==> src/rtl/octal_ram_op_sequencer.sv <==
// Octal RAM command sequencer: runs the bring-up ops, then turns host requests into
// op-code/done handshakes with idle gaps, a per-op watchdog and read-data return.
module octal_ram_op_sequencer #(
  parameter int unsigned TIMEOUT_CYCLES = 4096,
  parameter int unsigned IDLE_GAP       = 2,
  parameter bit          BOOT_VERIFY    = 1'b1
) (
  input  logic        iClk,
  input  logic        iRst,
  input  logic        iReq_Valid,
  output logic        oReq_Ready,
  input  logic        iReq_Wr,
  input  logic [31:0] iReq_Addr,
  input  logic [15:0] iReq_Data,
  output logic        oRsp_Valid,
  output logic        oRsp_Wr,
  output logic [15:0] oRsp_Data,
  output logic        oInit_Done,
  output logic        oFault,
  output logic [2:0]  oFault_Op,
  output logic [2:0]  oOp_Code,
  input  logic        iOp_Done,
  output logic [31:0] oAddress,
  output logic [15:0] oData,
  input  logic [15:0] iData
);

  typedef enum logic [2:0] {
    StBootRst, StBootMrw, StBootMrr, StGap, StReady, StWr, StRd, StFault
  } state_e;

  localparam logic [15:0] WdLast  = 16'(TIMEOUT_CYCLES - 1);
  localparam logic [3:0]  GapLast = 4'(IDLE_GAP - 1);

  state_e      state_q, state_d, gap_next_q, gap_next_d;
  logic [3:0]  gap_cnt_q, gap_cnt_d;
  logic [15:0] wd_q, wd_d;
  logic [2:0]  op_code_q, op_code_d, fault_op_q, fault_op_d;
  logic        ready_q, ready_d, rsp_valid_q, rsp_valid_d, rsp_wr_q, rsp_wr_d;
  logic        init_done_q, init_done_d, fault_q, fault_d, req_wr_q, req_wr_d;
  logic [15:0] rsp_data_q, rsp_data_d, data_q, data_d;
  logic [31:0] addr_q, addr_d;
  logic        op_active, op_done, wd_expired;

  function automatic logic [2:0] op_code_of(state_e s);
    case (s)
      StBootRst: op_code_of = 3'd1;
      StBootMrw: op_code_of = 3'd2;
      StBootMrr: op_code_of = 3'd3;
      StWr:      op_code_of = 3'd4;
      StRd:      op_code_of = 3'd5;
      default:   op_code_of = 3'd0;
    endcase
  endfunction

  // An op is live only once its code is visible; this keeps the reset-exit cycle out of it.
  assign op_active  = (op_code_q != 3'd0);
  assign op_done    = op_active && iOp_Done;
  assign wd_expired = op_active && (wd_q == WdLast);

  always_comb begin
    state_d     = state_q;
    gap_next_d  = gap_next_q;
    gap_cnt_d   = gap_cnt_q;
    wd_d        = op_active ? wd_q + 16'd1 : wd_q;
    fault_d     = fault_q;
    fault_op_d  = fault_op_q;
    rsp_valid_d = 1'b0;
    rsp_wr_d    = rsp_wr_q;
    rsp_data_d  = rsp_data_q;
    addr_d      = addr_q;
    data_d      = data_q;
    req_wr_d    = req_wr_q;

    unique case (state_q)
      StBootRst, StBootMrw, StBootMrr, StWr, StRd: begin
        if (op_done) begin
          state_d   = StGap;
          gap_cnt_d = 4'd0;
          if (state_q == StBootRst) begin
            gap_next_d = StBootMrw;
          end else if (state_q == StBootMrw && BOOT_VERIFY) begin
            gap_next_d = StBootMrr;
          end else begin
            gap_next_d = StReady;
          end
          if (state_q == StWr || state_q == StRd) begin
            rsp_valid_d = 1'b1;
            rsp_wr_d    = req_wr_q;
            rsp_data_d  = req_wr_q ? 16'h0000 : iData;
          end
        end else if (wd_expired) begin
          state_d    = StFault;
          fault_d    = 1'b1;
          fault_op_d = op_code_q;
        end
      end
      StGap: begin
        if (gap_cnt_q == GapLast) begin
          state_d = gap_next_q;
        end else begin
          gap_cnt_d = gap_cnt_q + 4'd1;
        end
      end
      StReady: begin
        if (iReq_Valid && ready_q) begin
          state_d  = iReq_Wr ? StWr : StRd;
          addr_d   = iReq_Addr;
          data_d   = iReq_Data;
          req_wr_d = iReq_Wr;
        end
      end
      StFault: begin
      end
    endcase

    if (state_d != state_q) begin
      wd_d = 16'd0;
    end
    op_code_d   = op_code_of(state_d);
    ready_d     = (state_d == StReady);
    init_done_d = init_done_q | ready_d;
  end

  always_ff @(posedge iClk) begin
    if (iRst) begin
      state_q     <= StBootRst;
      gap_next_q  <= StBootRst;
      gap_cnt_q   <= 4'd0;
      wd_q        <= 16'd0;
      op_code_q   <= 3'd0;
      fault_op_q  <= 3'd0;
      ready_q     <= 1'b0;
      rsp_valid_q <= 1'b0;
      rsp_wr_q    <= 1'b0;
      rsp_data_q  <= 16'h0000;
      init_done_q <= 1'b0;
      fault_q     <= 1'b0;
      req_wr_q    <= 1'b0;
      addr_q      <= 32'h0;
      data_q      <= 16'h0000;
    end else begin
      state_q     <= state_d;
      gap_next_q  <= gap_next_d;
      gap_cnt_q   <= gap_cnt_d;
      wd_q        <= wd_d;
      op_code_q   <= op_code_d;
      fault_op_q  <= fault_op_d;
      ready_q     <= ready_d;
      rsp_valid_q <= rsp_valid_d;
      rsp_wr_q    <= rsp_wr_d;
      rsp_data_q  <= rsp_data_d;
      init_done_q <= init_done_d;
      fault_q     <= fault_d;
      req_wr_q    <= req_wr_d;
      addr_q      <= addr_d;
      data_q      <= data_d;
    end
  end

  assign oReq_Ready = ready_q;
  assign oRsp_Valid = rsp_valid_q;
  assign oRsp_Wr    = rsp_wr_q;
  assign oRsp_Data  = rsp_data_q;
  assign oInit_Done = init_done_q;
  assign oFault     = fault_q;
  assign oFault_Op  = fault_op_q;
  assign oOp_Code   = op_code_q;
  assign oAddress   = addr_q;
  assign oData      = data_q;

endmodule

==> config.mk <==
export PLATFORM = ihp-sg13g2
export DESIGN_NAME = octal_ram_op_sequencer
export DESIGN_NICKNAME = d
export VERILOG_FILES = /design/src/rtl/octal_ram_op_sequencer.sv
export SDC_FILE = /design/constraint.sdc
export NUM_CORES = 1
export LEC_CHECK = 0
export CORE_ASPECT_RATIO = 1.25
export CORE_MARGIN = 25
export CORE_UTILIZATION = 24
export DETAILED_ROUTE_END_ITERATION = 8
export DONT_BUFFER_PORTS = 1
export PLACE_DENSITY = 0.45
export SLEW_MARGIN = 10
export SYNTH_ARGS = -nofsm -noshare
export SYNTH_HDL_FRONTEND = slang
export SYNTH_SLANG_ARGS = --single-unit
==> constraint.sdc <==
create_clock -name iClk -period 3.5 [get_ports iClk]
set_input_delay 0.7 -clock iClk [delete_from_list [all_inputs] [get_ports iClk]]
set_output_delay 0.7 -clock iClk [all_outputs]
set_load 0.02 [all_outputs]
======== Word level (Yosys, flattened, before mapping) ========
Cells that the tools add are included.
word-level totals
  bits in registers ....................... 102
  bits in latches ......................... 0
  memory bits (writable) .................. 0
  memory bits (read-only) ................. 0
  bits of input ports ..................... 69
  output and inout port bits .............. 75
  logic and storage cells ................. 66
  memories ................................ 0
cells by class
  add/sub/neg operators ................... 2
  $mul .................................... 0
  div/mod/pow operators ................... 0
  magnitude comparators ................... 0
  equal/unequal tests ..................... 16
  shifts and indexed selects .............. 0
  multiplexer cells ....................... 14
  bitwise gates (word level) .............. 3
  reductions and logical operators ........ 16
operators with widths
  operator                                                number
  equality test 3 bit (second input constant)             6
  two-way mux 3 bit                                       6
  adder 16 x 1 -> 16 bit (second input constant)          1
  equality test 16 x 12 -> 1 bit (second input constant)  1
  two-way mux 16 bit                                      1
  one-hot mux 3 bit (5 select lines)                      1
  equality test 3 x 2 -> 1 bit (second input constant)    3
  one-hot mux 3 bit (3 select lines)                      1
  AND reduction 3 bit                                     3
  two-way mux 4 bit                                       2
  one-hot mux 4 bit (2 select lines)                      1
  equality test 3 x 1 -> 1 bit (second input constant)    2
  zero test 3 bit                                         2
  OR reduction 5 bit                                      1
  adder 4 x 1 -> 4 bit (second input constant)            1
  equality test 4 x 1 -> 1 bit (second input constant)    1
  inequality test 2 bit (second input constant)           2
  AND reduction 2 bit                                     2
  logical AND 1 bit                                       3
  inequality test 3 bit                                   1
  nonzero test 3 bit                                      1
  OR reduction 3 bit                                      1
  two-way mux 2 bit                                       1
  NOT 1 bit                                               2
  5 further kinds                                         5

======== Longest topological paths before layout ========
Gate-level depths: netlist of run 1.
  depth after elaboration ................. 7
  gate-level depth with buffers ........... 10
  mapped depth without buffers ............ 6

======== Worst setup path after synthesis of run 1 ========
Ideal clock, no wire load.
  kind .................................... in2reg
  start ................................... in iOp_Done
  end ..................................... reg wd_q[10]
  library setup time ...................... 0.116 ns
  arrival ................................. 1.495 ns
  required time ........................... 3.384 ns
  setup slack ............................. 1.889 ns
  stages .................................. 8
  path buffers ............................ 3
  path through ............................ nand4_1 > buf_2 > nor2b_2 > nand4_1 > a221oi_1 > buf_2 > buf_8 > and2_1
between the ends
  cells in the longest elaborated chain, start to end .. 5
ends and longest elaborated chain
  what                                RTL line  text
  start: declaration                  22        input logic iOp_Done,
  logical AND 1 bit                   58        assign op_done = op_active && iOp_Done;
  two-way mux 3 bit                   77        if (op_done) begin
  one-hot mux 3 bit (3 select lines)  75        unique case (state_q)
  inequality test 3 bit               117       if (state_d != state_q) begin
  OR reduction 2 bit (no line)        -
  end signal: assignment              146       wd_q <= wd_d;
  end: declaration                    37        logic [15:0] wd_q, wd_d;
Every way passes these cells.
A chain may end at the register's enable or synchronous reset.

======== Worst setup path in the final report of run 1 ========
  start ................................... reg op_code_q[0], in the netlist oOp_Code[0]
  end ..................................... reg wd_q[10]
between the ends
  cells in the longest elaborated chain, start to end .. 7
  elaborated cells between the ends (all ways) .. 8
  classes of those cells .................. eq/ne: 1; mux: 3; reduce/logical: 4
ends and longest elaborated chain
  what                                RTL line  text
  start: declaration                  38        logic [2:0] op_code_q, op_code_d, fault_op_q, fault_op_d;
  start signal: assignment            147       op_code_q <= op_code_d;
  nonzero test 3 bit (*)              57        assign op_active = (op_code_q != 3'd0);
  logical AND 1 bit                   59        assign wd_expired = op_active && (wd_q == WdLast);
  two-way mux 3 bit                   92        end else if (wd_expired) begin
  two-way mux 3 bit                   77
  one-hot mux 3 bit (3 select lines)  75
  inequality test 3 bit               117
  OR reduction 2 bit (no line)        -
Every way passes the cells marked *; elsewhere a longest branch is shown, timed or not.

==> results of run 1 <==
## per-layer routing
| layer | up-vias | GRT usage, % |
|---|---|---|
| Metal3 | 18 | 7.76 |
| Metal1 | 1825 | - |
| Metal4 | 0 | 0 |
| Metal2 | 1477 | 10.1 |
| Metal5 | - | 0 |
## metrics by stage
step / hold WS, ns / instance area (µm²)
finish: 0.310 / 9840
global route: 0.321 / 9840
CTS: 0.311 / 9840
detailed placement: 0.302 / 9030
global placement: 0.297 / 9030
floorplan: 0.275 / 9110
## power by group
part	switching, mW	internal, mW	total (mW)
clock	0.355	0.693	1.05
combinational	0.0749	0.0394	0.114
sequential	0.0168	1.61	1.62
## critical path, cell delays in order, from the launching register on
cell,delay (ns)
sg13g2_dfrbpq_1,0.24
sg13g2_or3_1,0.18
sg13g2_buf_1,0.15
sg13g2_nand4_1,0.18
sg13g2_nor2b_2,0.17
sg13g2_nand4_1,0.13
sg13g2_a221oi_1,0.29
sg13g2_buf_1,0.21
sg13g2_buf_1,0.15
sg13g2_and2_1,0.10
## final cells by class
class,instances,area [µm²],share of cell area (%)
Clock inverter,10,54.4,0.553
Timing Repair Buffer,26,191,1.94
Inverter,21,114,1.16
Clock buffer,17,749,7.62
Sequential cell,102,5000,50.8
Tie cell,102,740,7.53
Multi-Input combinational cell,327,2990,30.4
## sequential cells by signal, summed over array words and instances, names as in the netlist
register and count:
oRsp_Data 16, gap_cnt_q 4, state_q 3, oRsp_Wr 1, oOp_Code 3, oInit_Done 1, oReq_Ready 1, oData 16
wd_q 16, gap_next_q 3, oFault_Op 3, req_wr_q 1, oAddress 32, oFault 1, oRsp_Valid 1
## cells by family (layout without fill, tap and decap cells)
group | after synthesis | after routing | synth area share (%)
AOI/OAI and AO/OA | 92 | 92 | 10.5
xor gates and xnor gates | 19 | 19 | 3.29
buffers and inverters | 53 | 74 | 4.57
DFF | 102 | 102 | 59.7
muxes | 1 | 1 | 0.217
other | 1 | 102 | 0.0866
and+or+nand+nor | 215 | 215 | 21.7
## how the worst min path moves through the flow
stage,depth (start not counted),end,from,slack (ns)
floorplan,2,gap_cnt_q[0],gap_cnt_q[0],0.27
global placement,2,gap_cnt_q[0],gap_cnt_q[0],0.30
detailed placement,2,gap_cnt_q[0],gap_cnt_q[0],0.30
CTS,2,gap_cnt_q[0],gap_cnt_q[0],0.31
global route,2,gap_cnt_q[0],gap_cnt_q[0],0.32
finish,2,gap_cnt_q[0],gap_cnt_q[0],0.31
## synth_stat cells (2+ instances only)
cell,number
sg13g2_or2_1,2
sg13g2_and4_1,5
sg13g2_dfrbpq_1,102
sg13g2_and3_2,2
sg13g2_buf_1,23
sg13g2_a22oi_1,18
sg13g2_nand2b_1,3
sg13g2_a21o_1,2
sg13g2_nand2_1,118
sg13g2_nand3b_1,2
sg13g2_nor2_1,12
sg13g2_inv_1,21
sg13g2_nor4_1,2
sg13g2_or3_1,3
sg13g2_nor3_1,7
sg13g2_a21oi_1,65
sg13g2_nor2b_1,7
sg13g2_and3_1,4
sg13g2_o21ai_1,6
sg13g2_buf_2,7
sg13g2_and2_1,25
sg13g2_nand4_1,10
sg13g2_xor2_1,8
sg13g2_nand3_1,10
sg13g2_xnor2_1,11
==> reports/qor.txt, run 1 <==
residual antenna-violating net count after detailed routing = 0
synthesis-stage register bit count = 102
Filler Cell Count = 2310
Period minus WS final = 1.92 ns
Antenna Cells = 0
starting density of the core = 24.6%
number of placement rows = 54
wire length after detailed routing = 17.9 mm
most frequently used flop master after synthesis = sg13g2_dfrbpq_1
number of gates given a new drive strength after cts = 0
commonest cells after routing, fill and taps aside = sg13g2_nand2_1 (118), sg13g2_dfrbpq_1 (102), sg13g2_tiehi (102)
die height = 259 µm
kind of capture point of the worst setup path = flop
aggregate negative setup slack = 0 ns
final estimated routing congestion in global placement = 0.551
area fraction of the dominant cell type after synthesis = 59.7%
CORE AREA = 34000 µm²
sequential-to-total area share from yosys stat = 59.7%
routed length on Metal3 = 8.86 mm
end-of-flow core utilization = 28.9%
distinct cell type count after synthesis = 33
net total in the final layout = 666
global-route usage over all layers = 4.41%
Metal2 WL = 8.99 mm
CTS buffer count = 17
leakage = 1540 nW
Metal4 routed WL = 70 µm
# hold bufs at CTS = 0
global-route wire length before repair = 26.9 mm
Bufs on Longest Clock Path = 2
pin count of the biggest net entering global routing = 72
Num Clock Sinks = 102
warning count from the yosys run = 1
level count of the clock H-tree = 4
top sig layer = Metal4
Final Setup Violations = 0
CP arrival = 2.10 ns
PortBufs = 0
smallest setup slack after layout = 1.58 ns
post-route DRC violation count = 0
actual slew at the worst max-slew pin = 0.432 ns
synthesized instance count = 483
total via count in the routed design = 3320
number of cells on the worst reg-to-reg path = 9
worst ir drop on vdd = 0.00442 V
fmax = 522 MHz
top post-synthesis cells by area = sg13g2_dfrbpq_1 (60%), sg13g2_nand2_1 (10%), sg13g2_a21oi_1 (7.0%), sg13g2_and2_1 (2.7%), sg13g2_a22oi_1 (2.3%)
part of the cycle the worst path needs = 54.8%
required time of the critical path = 3.68 ns
proportion of layout cells with a drive suffix above 1 = 3.80%
number of placed cells counting well taps = 578
result of the run = finished, violations left
boundary pin count = 144
violations in the final reports = max-fanout violations
P&R area growth vs syn = 17.4%
Final Hold Fails = 0
reg2reg end = wd_q[10]
tap cell count = 0
most common library cell in the layout ignoring fill and taps = sg13g2_nand2_1
crit path to = wd_q[10]
TritonRoute pass-1 iters = 4
number of pins exceeding their max-slew limit in the final report = 0
worst setup slack after placement = 1.42 ns
Post-CTS Setup Inserts = 0
drt initial violations = 103
classification of the worst setup path = flop to flop
clock tree from TritonCTS = done
Pwr Density = 283 nW/µm²
area of the mapped netlist = 8380 µm²
worst setup slack for register-to-register paths = 1.58 ns
worst-path maximum fanout = 8
HPWL Detailed = 14.5 mm
clock-pin slew on the worst setup and hold paths = 0.03 ns
Final Total Pwr = 2.79 mW
Critical Path Start Type = flop
Min-Delay Path Class = flop to flop
RSZ-0062 raised after global routing = no
count of non-filler cells in the finished layout = 605
Clock Latency Late Sink = 0.30 ns
timing startpoint of the critical path = oOp_Code[0]
launch instance of the worst register-to-register path = oOp_Code[0]
leftover overflow at the end of global routing = 0
number of max-fanout violations in the final report = 1
DIE WIDTH = 217 µm
total of max-cap violations = 0
Die Area = 56200 µm²
CTS Root Buffer Type = sg13g2_buf_8
number of global-route vias before repair = 3559
initial antenna violation count = 0
headroom to the max-slew limit = 82.8%
syn_area_per_cell = 17.3 µm²
maximum clock skew at final layout = 0.00699 ns
DR WL/cell = 29.6 µm
detailed-route vias per instance = 5.49
cell type with the largest total area after synthesis = sg13g2_dfrbpq_1
Power figures use the tool's default switching activity.
==> run 2, diff against run 1 <==
- clock period: 3.5 -> 1.95 ns (I/O delays scaled with it)
==> run 2 against run 1 <==
  * The run still ends with max-fanout violations unresolved
  * Clock power is 78% higher
  * Setup slack worse by 1.2 ns
  * Sequential cell count stayed put
  * Count of clock-buffer cells in the layout stayed put
  * Combinational power is 82% higher
  * Clock skew is 0.025 ns higher
  * Global-route usage hardly changed
  * Sequential power is 80% higher
  * Hold slack worse by 0.17 ns
  * Fmax is 19% higher
  * Critical endpoint is now wd_q[2]
  * Largest cell class unchanged
==> reports/qor.txt, run 2 (same netlist as run 1, synthesis figures left out) <==
result of the run = finished, violations left
violations in the final reports = max-fanout violations
pin count of the biggest net entering global routing = 72
PortBufs = 0
number of placed cells counting well taps = 581
CTS buffer count = 17
clock-pin slew on the worst setup and hold paths = 0.03 ns
CORE AREA = 34000 µm²
die height = 259 µm
Antenna Cells = 0
Metal4 routed WL = 120 µm
drt initial violations = 158
number of placement rows = 54
ordered cell list for the critical path = or3_1, and4_1, and3_1, a21o_1, a221oi_1, buf_2, and2_1
worst-path maximum fanout = 8
number of gates given a new drive strength after cts = 0
CTS Root Buffer Type = sg13g2_buf_8
level count of the clock H-tree = 4
TritonRoute pass-1 iters = 4
Num Clock Sinks = 102
headroom to the max-slew limit = 85.6%
final estimated routing congestion in global placement = 0.556
total of max-cap violations = 0
worst ir drop on vdd = 0.00472 V
tap cell count = 0
classification of the worst setup path = flop to flop
Die Area = 56200 µm²
actual slew at the worst max-slew pin = 0.361 ns
Clock Latency Late Sink = 0.32 ns
Crit-path slowest cell = sg13g2_a221oi_1
DIE WIDTH = 217 µm
DR WL/cell = 29.8 µm
post-route DRC violation count = 0
most common library cell in the layout ignoring fill and taps = sg13g2_nand2_1
P&R area growth vs syn = 17.7%
leftover overflow at the end of global routing = 0
Final Setup Violations = 0
# hold bufs at CTS = 0
required time of the critical path = 2.12 ns
leakage = 1540 nW
smallest setup slack after layout = 0.335 ns
Min-Delay Path Class = input pin to flop
Final Hold Fails = 0
detailed-route vias per instance = 5.47
cell class contributing the biggest share of worst-path delay = simple AND/OR/NAND/NOR gates
maximum clock skew at final layout = 0.0321 ns
Period minus WS final = 1.62 ns
global-route usage over all layers = 4.45%
HPWL Detailed = 14.8 mm
net total in the final layout = 669
count of buffer and inverter cells on the critical path = 1
crit-path max cell delay = 0.33 ns
kind of capture point of the worst setup path = flop
wire length after detailed routing = 18.1 mm
starting density of the core = 24.6%
part of the cycle the worst path needs = 82.8%
max FFs per register = 32
Bufs on Longest Clock Path = 2
aggregate negative setup slack = 0 ns
fmax = 619 MHz
CP arrival = 1.79 ns
initial antenna violation count = 0
end-of-flow core utilization = 29.0%
residual antenna-violating net count after detailed routing = 0
RSZ-0062 raised after global routing = no
total via count in the routed design = 3324
count of non-filler cells in the finished layout = 608
proportion of layout cells with a drive suffix above 1 = 4.11%
Post-CTS Setup Inserts = 0
Hold Slack = 0.140 ns
boundary pin count = 144
number of pins exceeding their max-slew limit in the final report = 0
clock tree from TritonCTS = done
Pwr Density = 507 nW/µm²
number of global-route vias before repair = 3500
worst setup slack after placement = 0.249 ns
routed length on Metal3 = 8.79 mm
number of max-fanout violations in the final report = 1
global-route wire length before repair = 26.9 mm
Critical Path Start Type = flop
commonest cells after routing, fill and taps aside = sg13g2_nand2_1 (118), sg13g2_dfrbpq_1 (102), sg13g2_tiehi (102)
Metal2 WL = 9.23 mm
[run 2: worst reg2reg max path, stage by stage, from the launching register on]
cell,delay (ns)
sg13g2_dfrbpq_1,0.24
sg13g2_or3_1,0.26
sg13g2_and4_1,0.16
sg13g2_and3_1,0.09
sg13g2_a21o_1,0.10
sg13g2_a221oi_1,0.33
sg13g2_buf_2,0.21
sg13g2_and2_1,0.10
[run 2: stage by stage]
stage	total power, mW	instance area (µm²)
after floorplan	3.12	9110
after global placement	3.15	9060
after detailed placement	3.14	9060
after CTS	5.06	9860
after global routing	5.19	9860
final	5.00	9860
[run 2: area by class of cell]
class	instances	area, µm²
clock buffer	17	749
clock inverter	10	54.4
fill	2312	24100
inverter	21	114
multi-input combinational	327	2990
sequential	102	5000
tie	102	740
timing repair buffer	29	216
[run 2: worst paths after layout]
path / startpoint / end / slack, ns / cells after the start
min reg2reg: gap_cnt_q[0] / gap_cnt_q[0] / 0.31 / 2
max reg2reg: oOp_Code[2] / wd_q[2] / 0.33 / 7
min: iRst / oAddress[9] / 0.14 / 1
max: oOp_Code[2] / wd_q[2] / 0.33 / 7
[run 2: metal layers]
metal	vias to the layer above	part of all wire (%)	global-route usage, %
Metal1	1832	-	-
Metal2	1467	51	10.5
Metal3	25	48	7.59
Metal4	0	0.66	0
Metal5	-	0	0
[run 2: report_power, final]
group          internal (mW)  switching (mW)
logic                 0.0730           0.135
clock network           1.25           0.627
registers               2.88          0.0324
==> run 3, diff against run 2 <==
- clock period: 1.95 -> 1.55 ns (I/O delays scaled with it)
==> run 3 against run 2 <==
  * The run still ends with max-fanout violations unresolved
  * Fmax increased by 14%
  * Sequential share of layout area decreased by 1.0 points
  * Final cell count increased by 3.6%
==> reports/qor.txt, run 3 (same netlist as run 1, synthesis figures left out) <==
DR WL/cell = 29.5 µm
Hold Slack = 0.0620 ns
Pwr Density = 628 nW/µm²
# hold bufs at CTS = 0
CTS Root Buffer Type = sg13g2_buf_8
Die Area = 56200 µm²
leftover overflow at the end of global routing = 0
Bufs on Longest Clock Path = 2
number of pins exceeding their max-slew limit in the final report = 0
CORE AREA = 34000 µm²
Metal4 routed WL = 271 µm
Final Setup Violations = 0
net total in the final layout = 691
clock-pin slew on the worst setup and hold paths = 0.03 ns
die height = 259 µm
global-route usage over all layers = 4.52%
most common library cell in the layout ignoring fill and taps = sg13g2_nand2_1
proportion of layout cells with a drive suffix above 1 = 5.87%
number of placement rows = 54
CTS buffer count = 17
detailed-route vias per instance = 5.55
residual antenna-violating net count after detailed routing = 0
post-route DRC violation count = 0
leakage = 1530 nW
initial antenna violation count = 0
final estimated routing congestion in global placement = 0.565
CP arrival = 1.59 ns
routed length on Metal3 = 8.95 mm
number of global-route vias before repair = 3578
drt initial violations = 126
Final Total Pwr = 6.33 mW
starting density of the core = 24.6%
result of the run = finished, violations left
PortBufs = 0
level count of the clock H-tree = 4
Antenna Cells = 0
maximum clock skew at final layout = 0.0208 ns
clock tree from TritonCTS = done
fmax = 708 MHz
headroom to the max-slew limit = 87.1%
part of the cycle the worst path needs = 91.2%
Clock Latency Late Sink = 0.31 ns
TritonRoute pass-1 iters = 4
kind of capture point of the worst setup path = flop
Metal2 WL = 9.38 mm
total of max-cap violations = 0
commonest cells after routing, fill and taps aside = sg13g2_nand2_1 (118), sg13g2_dfrbpq_1 (102), sg13g2_tiehi (102)
Min-Delay Path Class = input pin to flop
end-of-flow core utilization = 29.6%
Filler Cell Count = 2275
Final Hold Fails = 0
Period minus WS final = 1.41 ns
worst setup slack for register-to-register paths = 0.14 ns
violations in the final reports = max-fanout violations
Final Cell Area = 10100 µm²
classification of the worst setup path = flop to flop
boundary pin count = 144
max FFs per register = 32
P&R area growth vs syn = 20.2%
worst-path maximum fanout = 7
actual slew at the worst max-slew pin = 0.323 ns
pin count of the biggest net entering global routing = 72
Num Clock Sinks = 102
total via count in the routed design = 3494
worst ir drop on vdd = 0.0397 V
cell area after placement = 9220 µm²
required time of the critical path = 1.73 ns
global-route wire length before repair = 27.6 mm
Critical Path Start Type = flop
aggregate negative setup slack = 0 ns
wire length after detailed routing = 18.6 mm
tap cell count = 0
number of max-fanout violations in the final report = 1
DIE WIDTH = 217 µm
HPWL Detailed = 15.2 mm
==> run 3: changes by cell type in the layout (fill, tap and decap cells not counted) <==
cell,previous run,this run
sg13g2_buf_1,26,36
sg13g2_buf_2,3,10
sg13g2_buf_4,0,5
==> run 3: metrics by stage <==
step	instances	setup slack, ns
CTS	624	0.0115
global placement	597	0.0320
detailed placement	597	0.0432
global route	630	-0.00449
finish	630	0.137
floorplan	584	0.140
==> run 3: path summary, 6_finish.rpt <==
| path | end | startpoint | cells past startpoint |
|---|---|---|---|
| max | wd_q[4] | state_q[0] | 8 |
| min | gap_cnt_q[3] | iRst | 1 |
| max reg2reg | wd_q[4] | state_q[0] | 8 |
| min reg2reg | gap_cnt_q[0] | gap_cnt_q[0] | 2 |
==> run 3: per-layer routing <==
metal   GRT usage [%]  vias to the layer above  part of all wire [%]
Metal2           10.8                     1573                    50
Metal1              -                     1871                     -
Metal3           7.62                       48                    48
Metal4         0.0158                        2                   1.5
Metal5              0                        -                     0
==> run 3: worst max-delay path: stages, from the launching register on <==
cell             delay (ns)
sg13g2_dfrbpq_1        0.19
sg13g2_buf_1           0.14
sg13g2_nor2_1          0.15
sg13g2_a21oi_1         0.17
sg13g2_and4_1          0.17
sg13g2_a221oi_1        0.16
sg13g2_buf_2           0.12
sg13g2_buf_2           0.11
sg13g2_and2_1          0.10
==> run 3: where the power goes <==
group | switching [mW] | total [mW] | internal (mW)
logic | 0.194 | 0.307 | 0.113
clock network | 0.804 | 2.37 | 1.57
registers | 0.0245 | 3.65 | 3.62
total | 1.02 | 6.33 | 5.30
==> run 3: cell type report <==
type                       count  area, µm²  share of cell area [%]
inverter                      21        114                    1.14
sequential                   102       5000                    49.6
clock buffer                  17        749                    7.44
multi-input combinational    327       2990                    29.7
timing repair buffer          51        425                    4.22
clock inverter                10       54.4                   0.541
tie                          102        740                    7.35
==> run 3: what timing repair did <==
item	CTS	global route
hold endpoints to repair	0	0
endpoints found under the setup margin	0	22
setup buffers	0	6
resized for setup	0	1
